File: config.mk
export PLATFORM = ihp-sg13g2
export DESIGN_NAME = uart_rx_control
export DESIGN_NICKNAME = d
export VERILOG_FILES = /design/src/rtl/uart_rx_control.sv
export SDC_FILE = /design/constraint.sdc
export NUM_CORES = 1
export LEC_CHECK = 0
export BUFFER_PORTS_ARGS = -buffer_cell sg13g2_buf_2
export CORE_MARGIN = 17
export CORE_UTILIZATION = 50
export CTS_CLUSTER_SIZE = 6
export DETAILED_ROUTE_END_ITERATION = 16
export GPL_TIMING_DRIVEN = 1
export MAX_ROUTING_LAYER = Metal4
export PLACE_DENSITY = 0.78
export SYNTH_ARGS = -nofsm -noshare
export SYNTH_HDL_FRONTEND = slang
export SYNTH_SLANG_ARGS = --single-unit
File: constraint.sdc
create_clock -name clk -period 1.6 [get_ports clk]
set_clock_uncertainty 0.05 [all_clocks]
set_input_delay 0.08 -clock clk [delete_from_list [all_inputs] [get_ports clk]]
set_output_delay 0.08 -clock clk [all_outputs]
set_load 0.01 [all_outputs]
File: src/rtl/uart_rx_control.sv
// UART receive control: 8N1 frames, MSB first, mid-bit sampling from a clock-count
// bit timer. Presents each good byte with a one-cycle valid strobe.
module uart_rx_control #(
  parameter int unsigned CLKS_PER_BIT = 434,
  parameter int unsigned CNT_W        = 16
) (
  input  logic       clk,
  input  logic       rst,
  input  logic       rx_in,
  output logic [7:0] rx_data,
  output logic       rx_valid,
  output logic       frame_error,
  output logic       rx_busy
);

  localparam logic [CNT_W-1:0] HALF_M1 = CNT_W'(CLKS_PER_BIT / 2 - 1);
  localparam logic [CNT_W-1:0] FULL_M1 = CNT_W'(CLKS_PER_BIT - 1);
  localparam logic [CNT_W-1:0] CNT_ONE = CNT_W'(1);

  typedef enum logic [2:0] {
    ST_IDLE      = 3'd0,
    ST_START     = 3'd1,
    ST_DATA      = 3'd2,
    ST_STOP      = 3'd3,
    ST_WAIT_HIGH = 3'd4
  } state_e;

  logic [1:0]       sync_q;
  logic             rx_s;
  state_e           state_q, state_d;
  logic [CNT_W-1:0] cnt_q, cnt_d;
  logic [2:0]       bit_idx_q, bit_idx_d;
  logic [7:0]       shift_q, shift_d;
  logic [7:0]       rx_data_q, rx_data_d;
  logic             rx_valid_q, rx_valid_d;
  logic             frame_error_q, frame_error_d;
  logic             rx_busy_q, rx_busy_d;

  assign rx_s = sync_q[1];

  // Two-flop synchroniser for the asynchronous serial line (idles high).
  always_ff @(posedge clk) begin
    if (!rst) begin
      sync_q <= 2'b11;
    end else begin
      sync_q <= {sync_q[0], rx_in};
    end
  end

  // Next-state and next-output logic for the receive FSM.
  always_comb begin
    state_d       = state_q;
    cnt_d         = {CNT_W{1'b0}};
    bit_idx_d     = bit_idx_q;
    shift_d       = shift_q;
    rx_data_d     = rx_data_q;
    rx_valid_d    = 1'b0;
    frame_error_d = 1'b0;
    case (state_q)
      ST_IDLE: begin
        if (!rx_s) begin
          state_d = ST_START;
        end else begin
          state_d = ST_IDLE;
        end
      end
      ST_START: begin
        // Line must still be low at mid start bit, otherwise treat it as a glitch.
        if (cnt_q == HALF_M1) begin
          bit_idx_d = 3'd0;
          if (!rx_s) begin
            state_d = ST_DATA;
          end else begin
            state_d = ST_IDLE;
          end
        end else begin
          cnt_d = cnt_q + CNT_ONE;
        end
      end
      ST_DATA: begin
        if (cnt_q == FULL_M1) begin
          shift_d   = {shift_q[6:0], rx_s};
          bit_idx_d = bit_idx_q + 3'd1;
          if (bit_idx_q == 3'd7) begin
            state_d = ST_STOP;
          end else begin
            state_d = ST_DATA;
          end
        end else begin
          cnt_d = cnt_q + CNT_ONE;
        end
      end
      ST_STOP: begin
        if (cnt_q == FULL_M1) begin
          if (rx_s) begin
            rx_data_d  = shift_q;
            rx_valid_d = 1'b1;
            state_d    = ST_IDLE;
          end else begin
            frame_error_d = 1'b1;
            state_d       = ST_WAIT_HIGH;
          end
        end else begin
          cnt_d = cnt_q + CNT_ONE;
        end
      end
      ST_WAIT_HIGH: begin
        // A held-low (break) line must not look like a stream of start bits.
        if (rx_s) begin
          state_d = ST_IDLE;
        end else begin
          state_d = ST_WAIT_HIGH;
        end
      end
      default: begin
        state_d = ST_IDLE;
      end
    endcase
    rx_busy_d = (state_d != ST_IDLE);
  end

  // Receive FSM state and registered outputs.
  always_ff @(posedge clk) begin
    if (!rst) begin
      state_q       <= ST_IDLE;
      cnt_q         <= {CNT_W{1'b0}};
      bit_idx_q     <= 3'd0;
      shift_q       <= 8'h00;
      rx_data_q     <= 8'h00;
      rx_valid_q    <= 1'b0;
      frame_error_q <= 1'b0;
      rx_busy_q     <= 1'b0;
    end else begin
      state_q       <= state_d;
      cnt_q         <= cnt_d;
      bit_idx_q     <= bit_idx_d;
      shift_q       <= shift_d;
      rx_data_q     <= rx_data_d;
      rx_valid_q    <= rx_valid_d;
      frame_error_q <= frame_error_d;
      rx_busy_q     <= rx_busy_d;
    end
  end

  assign rx_data     = rx_data_q;
  assign rx_valid    = rx_valid_q;
  assign frame_error = frame_error_q;
  assign rx_busy     = rx_busy_q;

endmodule
==> results, run 1 <==
- The run finished with clean final reports.
- Entering global routing, the biggest net connects 9 pins.
- Measured along the y axis, the die boundary spans approximately 120 um.
- The final antenna diode count is 0.
- The critical path data required time is about 1.7 ns.
- The proportion of total power due to net switching is between 10 and 15%.
- The final number of max-transition violations is 0.
- After synthesis, the cell types taking the most area are dfrbpq_1 57%, nor2_1 5.1%, xor2_1 4.7%.
- The critical path is of the flip-flop to flip-flop type.
- The proportion of synthesized chip area in sequential cells is a little under three fifths.
- The transition time at the pin with the least slew margin is about 0.27 ns.
- Dividing total power by cell area gives a power density of ~450 mW/mm2.
- The number of max-fanout violations in the final report is 0.
- The length in cells of the worst reg-to-reg path is 7.
- For this design, the sink count on the clock tree is 43.
- For this run, the top clock speed supported by timing is about 700 MHz.
- Synthesis inferred 43 register bits.
- The family with the most delay on the worst path is simple AND/OR/NAND/NOR gates.
- The global-route usage over all layers is roughly 7.9%.
- The remaining global-route overflow is 0.
- The power share of the clock group is 23.3%.
- In this run, the number of DRC markers left after iteration 0 of detailed routing was 49.
- Detailed routing inserted a total of ~1500 vias.
- The post-route netlist has under 10% of its cells at a drive strength greater than 1.
- The sequential group share of total power is between 70% and 80%.
- The delay of the slowest critical-path stage is approximately 0.23 ns.
- The data arrival time of the worst path is roughly 1.5 ns.
- The final count of hold timing violations is 0.
- The count of yosys warnings during synthesis is 1.
- The cell chosen for the clock root is buf_4.
- The relative slew slack is 89.4%.
- The kind of end point of the critical path is a flip-flop.
- TritonCTS built the clock tree.
- The total standard cell area after synthesis is between 0.003 and 0.004 mm2.
- The number of clock buffers inserted by TritonCTS is 9.
- On the critical path, the stage with the largest delay is an instance of dfrbpq_1.
- Summed over all instances, the cell type with the most area after synthesis is dfrbpq_1.
- The count of buffers added on input and output ports is 13.
- The signal on the critical path passes through or4_1 -> nor4_2 -> buf_2 -> buf_1 -> a21oi_1 -> o21ai_1 -> nand4_1.
- The tightest min-delay check is of the flip-flop to flip-flop type.
- The post-synthesis cell type count is 27.
- Synthesis produced ~200 cells.
- During tapcell insertion the tool placed 0 well taps.
- CTS built an H-tree with a depth of 3.
- The effective utilization at floorplan is a little over half.
- The remaining routing DRC violations is 0.
- The startpoint class of the critical path is a flip-flop.
- The via count of the first global-routing pass was approximately 1600.
- The most critical setup path has its endpoint at rx_busy.
- The endpoint of the lowest-slack register-to-register path is rx_busy.
- The number of endpoints failing setup at the final stage is 0.
- The routed design has about 5200 um of wire.
- The detail route stage leaves a number of antenna-violating nets equal to 0.
- In this run the static leakage power is 0.190 uW.
- The critical path starts at cnt_q[1].
- The count of maximum capacitance violations is 0.
- Dividing the detail-routed via count by the number of cells gives between 5 and 6.
- The floorplan step defined a core boundary enclosing roughly 0.007 mm2.
- Detailed placement finished with a half-perimeter wire length of ~3900 um.
- In this run the critical register-to-register path is launched from cnt_q[1].
- The worst path needs about 1.4 ns of the cycle, external delays included.
- For the worst-skew pair, the clock arrives at the later sink with an insertion delay of between 0.2 and 0.25 ns.
- The total internal power is between 1500 and 2000 uW.
- The switching component of the power is about 270 uW.
- The worst-case IR drop observed on VDD is roughly 0.0039 V.
- Setup slack on the worst reg-to-reg path comes out at between 0.15 and 0.2 ns.
- The share of total power in combinational logic is under 10%.
- Clock-pin slew was measured on the worst setup and hold paths at about 0.05 ns.
- The clock passes through at most 2 buffers.
- The number of antenna violations at the first check in global routing is 0.
- Setup repair after global routing left no endpoint under its margin.
- From synthesis to final layout, the design area changed by 17.5%.
- The number of placement rows is 22.
- The average size of a mapped cell is roughly 18 um2.
- For this run, the post-layout net count is 280.
- The share of synthesized area in the top cell type comes to a little under three fifths.
- The maximum fanout count along the critical path is 8.
- The wire length of the first global-routing pass is 8940 um.
- Measured on the finished design, the core utilization comes to roughly three fifths.
- Measured along the x axis, the die boundary spans ~120 um.
- Dividing the detail-routed wire length by the instance count gives ~18 um.
- The number of iterations in the first detailed-routing pass is 4.
- At the end of routability-driven placement, the weighted congestion stood at approximately 0.56.
- The total negative setup slack is 0 ns.
- Counting buffers and inverters, the worst setup path is 7 cells deep.
- The buffer and inverter count on the worst path is 2.
- The final cycle utilization of the critical path is 90.4%.
- The number of top-level pins is 14.
- The die covers 0.0144 mm2.
==> stage by stage <==
| step | instances | instance area [um2] | power (uW) | worst slack [ns] | hold WS (ns) |
|---|---|---|---|---|---|
| global placement | 263 | 4150 | 1500 | 0.197 | 0.189 |
| floorplan | 245 | 4020 | 1500 | 0.350 | 0.127 |
| CTS | 280 | 4360 | 1960 | 0.129 | 0.225 |
| global route | 280 | 4360 | 2010 | 0.0114 | 0.233 |
| finish | 280 | 4360 | 1940 | 0.153 | 0.220 |
| detailed placement | 263 | 4150 | 1500 | 0.154 | 0.193 |
==> cell type report <==
| class | count | area [um2] |
|---|---|---|
| inverter | 5 | 27.2 |
| fill | 359 | 2740 |
| multi-input combinational | 146 | 1500 |
| sequential | 43 | 2110 |
| timing repair buffer | 29 | 263 |
| tie | 43 | 312 |
| clock inverter | 5 | 27.2 |
| clock buffer | 9 | 131 |
==> power groups by stage <==
stage               sequential, uW  clock [uW]  combinational [uW]
finish                        1450         454                38.0
floorplan                     1470           0                24.2
global route                  1450         516                44.3
global placement              1470           0                31.7
detailed placement            1470           0                32.0
CTS                           1450         467                36.4
==> cells in the final DEF, fill, tap and decap left out, drive strengths merged <==
cell type     n
dlygate4sd3   3
nor3          3
xor2         12
a21o          1
or3           3
nand4         6
o21ai        13
buf          35
a22oi         1
dfrbpq       43
nor2         26
tiehi        43
nor4          5
mux2          9
nor2b         2
or4           1
inv          10
and3          1
and2         10
xnor2         5
a21oi         3
nand2        20
nand3        19
nand2b        5
nand3b        1
==> registers in the layout, summed over array words and instances (netlist names) <==
signal and count:
frame_error 1, bit_idx_q 3, state_q 3, rx_valid 1, cnt_q 16, shift_q 8
rx_busy 1, rx_data 8, sync_q 2
==> cells in the mapped netlist, drive strengths merged <==
cell type,instances
nor3,3
nand2b,5
or4,1
inv,5
or3,3
dfrbpq,43
nor2b,2
mux2,9
a21o,1
tiehi,1
nand3,19
nand3b,1
buf,8
and2,10
nor4,5
a22oi,1
and3,1
a21oi,3
nand2,20
nor2,26
xnor2,5
o21ai,13
xor2,12
nand4,6
==> how the worst min path moves through the flow <==
stage | from | endpoint | slack, ns | depth (start not counted)
floorplan | rx_in | sync_q[0] | 0.13 | 1
global placement | rx_in | sync_q[0] | 0.19 | 2
detailed placement | rx_in | sync_q[0] | 0.19 | 2
CTS | sync_q[0] | sync_q[1] | 0.22 | 1
global route | sync_q[0] | sync_q[1] | 0.23 | 1
finish | sync_q[0] | sync_q[1] | 0.22 | 1
==> worst reg2reg max path, delay by kind of cell (launching register included) <==
| kind | cells | stage delay [ns] |
|---|---|---|
| compound gates | 2 | 0.27 |
| buf+inv | 2 | 0.25 |
| flops | 1 | 0.23 |
| simple gates | 3 | 0.50 |
==> repair_timing <==
item / 4_1_cts / 5_1_grt
setup buffers: 0 / 0
resized for setup: 0 / 1
hold buffers: 3 / 0
endpoints found under the setup margin: 0 / 1
endpoints found under the hold margin: 2 / 0
==> cells by family (layout without fill, tap and decap cells) <==
kind of cell,after synthesis,after routing,synth area share [%]
buffers and inverters,13,48,2.78
AOI/OAI and AO/OA,18,18,4.54
xor gates and xnor gates,17,17,6.64
muxes,9,9,4.40
DFF,43,43,56.7
and+or+nand+nor,102,102,24.7
other,1,43,0.195
==> layer usage <==
metal	up-vias	wire length (um)	global-route usage, %
Metal1	830	-	-
Metal2	644	2740	14.9
Metal3	22	2310	8.51
Metal4	0	107	0
Metal5	-	0	-
Note: power is estimated with default switching activity, not from simulation.
==> inputs of run 2 (changes only) <==
--- a/config.mk
+++ b/config.mk
@@ -15,2 +15,3 @@
 export PLACE_DENSITY = 0.78
+export RECOVER_POWER = 100
 export SYNTH_ARGS = -nofsm -noshare
--- a/constraint.sdc
+++ b/constraint.sdc
@@ -4,2 +4,2 @@
 set_output_delay 0.08 -clock clk [all_outputs]
-set_load 0.01 [all_outputs]
+set_load 0.02 [all_outputs]
==> results, run 2 (synthesized netlist as in run 1, its figures left out) <==
- In this run the clock root is driven by a buf_4.
- The violation count after the first detailed-routing iteration is 46.
- The startpoint class of the critical path is a flip-flop.
- The transition time at the pin with the least slew margin is 0.266 ns.
- The effective utilization at floorplan is around 52%.
- The layout has roughly 370 filler cells.
- The remaining global-route overflow is 0.
- Traced cell by cell, the critical path runs through or4_1 -> nor4_2 -> buf_2 -> buf_1 -> a21oi_1 -> o21ai_1 -> nand4_1.
- The net count of the finished layout is 280.
- The number of antenna violations at the first check in global routing is 0.
- Ranked by flip-flop count, first place goes to cnt_q.
- The area taken by flip-flops and latches is roughly 0.0021 mm2.
- The via count of the first global-routing pass is around 1600.
- The worst register-to-register path begins at cnt_q[1].
- In the global route stage, Metal2 resource usage came out at about 15%.
- The total routed wirelength is a little over 5000 um.
- The number of top-level pins is 14.
- In the final layout, the multi-input gates occupy around 0.0015 mm2.
- For this run, the total global-route usage over all layers was measured as under 10%.
- The static leakage is about 0.19 uW.
- The pre-antenna-repair detailed-routing pass consisted of 4 iterations.
- The launching element of the worst setup path is cnt_q[1].
- For the finished layout, the period the worst path requires is 1.45 ns.
- Dividing the detail-routed wire length by the instance count gives around 18 um.
- The maximum achievable frequency is approximately 690 MHz.
- The overall via count from detail_route is roughly 1500.
- Entering global routing, the biggest net connects 9 pins.
- The type of the setup path with the least slack is flip-flop to flip-flop.
- The wire length of the first global-routing pass is between 8000 and 9000 um.
- TritonCTS built the clock tree.
- The endpoint of the lowest-slack register-to-register path is rx_busy.
- For this run, global-route usage on Metal3 was measured as roughly 8.5%.
- The number of placement rows is 22.
- The region available for standard cell placement spans slightly above 0.007 mm2.
- The sum of net half-perimeters after detailed placement is roughly 3900 um.
- The slack of the worst reg-to-reg path is between 0.15 and 0.2 ns.
- The count of maximum capacitance violations is 0.
- The worst setup path is captured at a flip-flop.
- Global routing consumed, on the Metal4 layer, 0% of the routing resources.
- The register with the most flip-flops in the layout has 16 of them.
- After layout, the design draws a total of 1940 uW.
- 0 antenna diodes ended up in the layout.
- The length in cells of the worst reg-to-reg path is 7.
- The detail-routed via count per cell is roughly 5.3.
- The library cells used most frequently in the layout, excluding fill and tap cells, are 43 x dfrbpq_1, 43 x tiehi, 26 x nor2_1.
- The delay of the slowest critical-path stage is between 0.2 and 0.25 ns.
- The final count of hold timing violations is 0.
- The clock transition time at the flip-flop clock pins of the worst setup and hold paths is approximately 0.05 ns.
- The cell with the largest stage delay on the worst path is dfrbpq_1.
- Of all nets on the critical path, the largest fanout is 8.
- Counting along the longest clock path gives a buffer depth of 2.
- The residual antenna-violating net count after detailed routing is 0.
- The H-tree was split into 3 levels.
- The tightest min-delay check is of the flip-flop to flip-flop type.
- The count of inserted tapcells is 0.
- The number of post-CTS setup repair buffers is 0.
- The number of clock sinks seen by CTS is 43.
- The number of stages on the worst hold path is 1.
- The startpoint identified for the worst hold timing path is sync_q[0].
- The final number of max-transition violations was 0.
- Setup total negative slack on the finished layout was measured at 0 ns.
- In the final layout, the share of cells above drive strength 1 is ~5.0%.
- In this run the power density over the cells is about 450 mW/mm2.
- The critical path data required time is between 1.5 and 2 ns.
- The global routing stage identified its most utilized layer as Metal2.
- IR analysis of the VDD net gives a maximum drop of 0.00393 V.
- Compared with the post-synthesis result, the final layout area differs by 16.9%.
- The relative slew slack is 89.4%.
- The path with the worst hold slack has its endpoint at sync_q[1].
- The number of max-fanout violations in the final report is 0.
- The count of port buffers added during placement is 13.
- Cells fill approximately 60% of the core in the end.
- The remaining routing DRC violations is 0.
- The number of endpoints failing setup at the final stage is 0.
- At the worst endpoint, the arrival time is ~1.5 ns.
- The later pin in the worst-skew pair is clocked with a latency of approximately 0.23 ns.
- The routability-driven placement congestion ratio is ~0.56.
- The overall die area is roughly 0.014 mm2.
- The final cycle utilization of the critical path is 90.5%.
- Buffers inserted during clock tree synthesis total 9.
- From left edge to right edge, the die measures ~120 um.
- The die is approximately 120 um tall.
- Setup repair after global routing left no endpoint under its margin.
- The flow ran to the end, and the final reports show no timing, DRC or antenna violations.
-- run 2: cell count changes in the layout (fill, tap and decap cells not counted) --
cell | before | now
buf_1 | 12 | 24
buf_2 | 14 | 2
-- run 2: cell type report --
| class | count | share of cell area, % |
|---|---|---|
| clock inverter | 5 | 0.627 |
| sequential | 43 | 48.5 |
| clock buffer | 9 | 3.01 |
| tie | 43 | 7.19 |
| inverter | 5 | 0.627 |
| multi-input combinational | 146 | 34.5 |
| timing repair buffer | 29 | 5.56 |
-- run 2: metrics by stage --
| step | hold WS (ns) | instances | instance area, um2 | worst slack, ns |
|---|---|---|---|---|
| floorplan | 0.127 | 245 | 4020 | 0.350 |
| global placement | 0.189 | 263 | 4150 | 0.197 |
| detailed placement | 0.193 | 263 | 4150 | 0.154 |
| CTS | 0.225 | 280 | 4360 | 0.129 |
| global route | 0.233 | 280 | 4340 | 0.0114 |
| finish | 0.220 | 280 | 4340 | 0.153 |
-- run 2: how the worst max path moves through the flow --
stage	end	slack, ns	cells after the start
after CTS	rx_busy	0.13	7
after detailed placement	rx_busy	0.15	7
after global placement	rx_busy	0.20	7
after floorplan	shift_q[0]	0.35	7
final	rx_busy	0.15	7
after global routing	rx_busy	0.01	7
-- run 2: power breakdown --
| group | switching, uW | total, uW | internal, uW |
|---|---|---|---|
| registers | 2.55 | 1450 | 1450 |
| clock network | 238 | 454 | 216 |
| logic | 26.9 | 37.9 | 11.0 |
| total | 267 | 1940 | 1680 |
-- run 2: routing by layer --
metal   routed length [um]  part of all wire, %  vias up
Metal3                2300                   45       24
Metal2                2710                   53      641
Metal5                   0                    0        -
Metal1                   -                    -      830
Metal4                 128                  2.5        0
-- run 2: repair_timing --
action | CTS | global route
hold buffers | 3 | 0
gates resized for setup | 0 | 1
setup endpoints to repair | 0 | 1
endpoints found under the hold margin | 2 | 0
-- run 2: worst max-delay path, delay by kind of cell (launching register included) --
family	cells	cell delay, ns
DFF	1	0.23
buffers and inverters	2	0.25
AOI/OAI and AO/OA	2	0.27
and+or+nand+nor	3	0.50
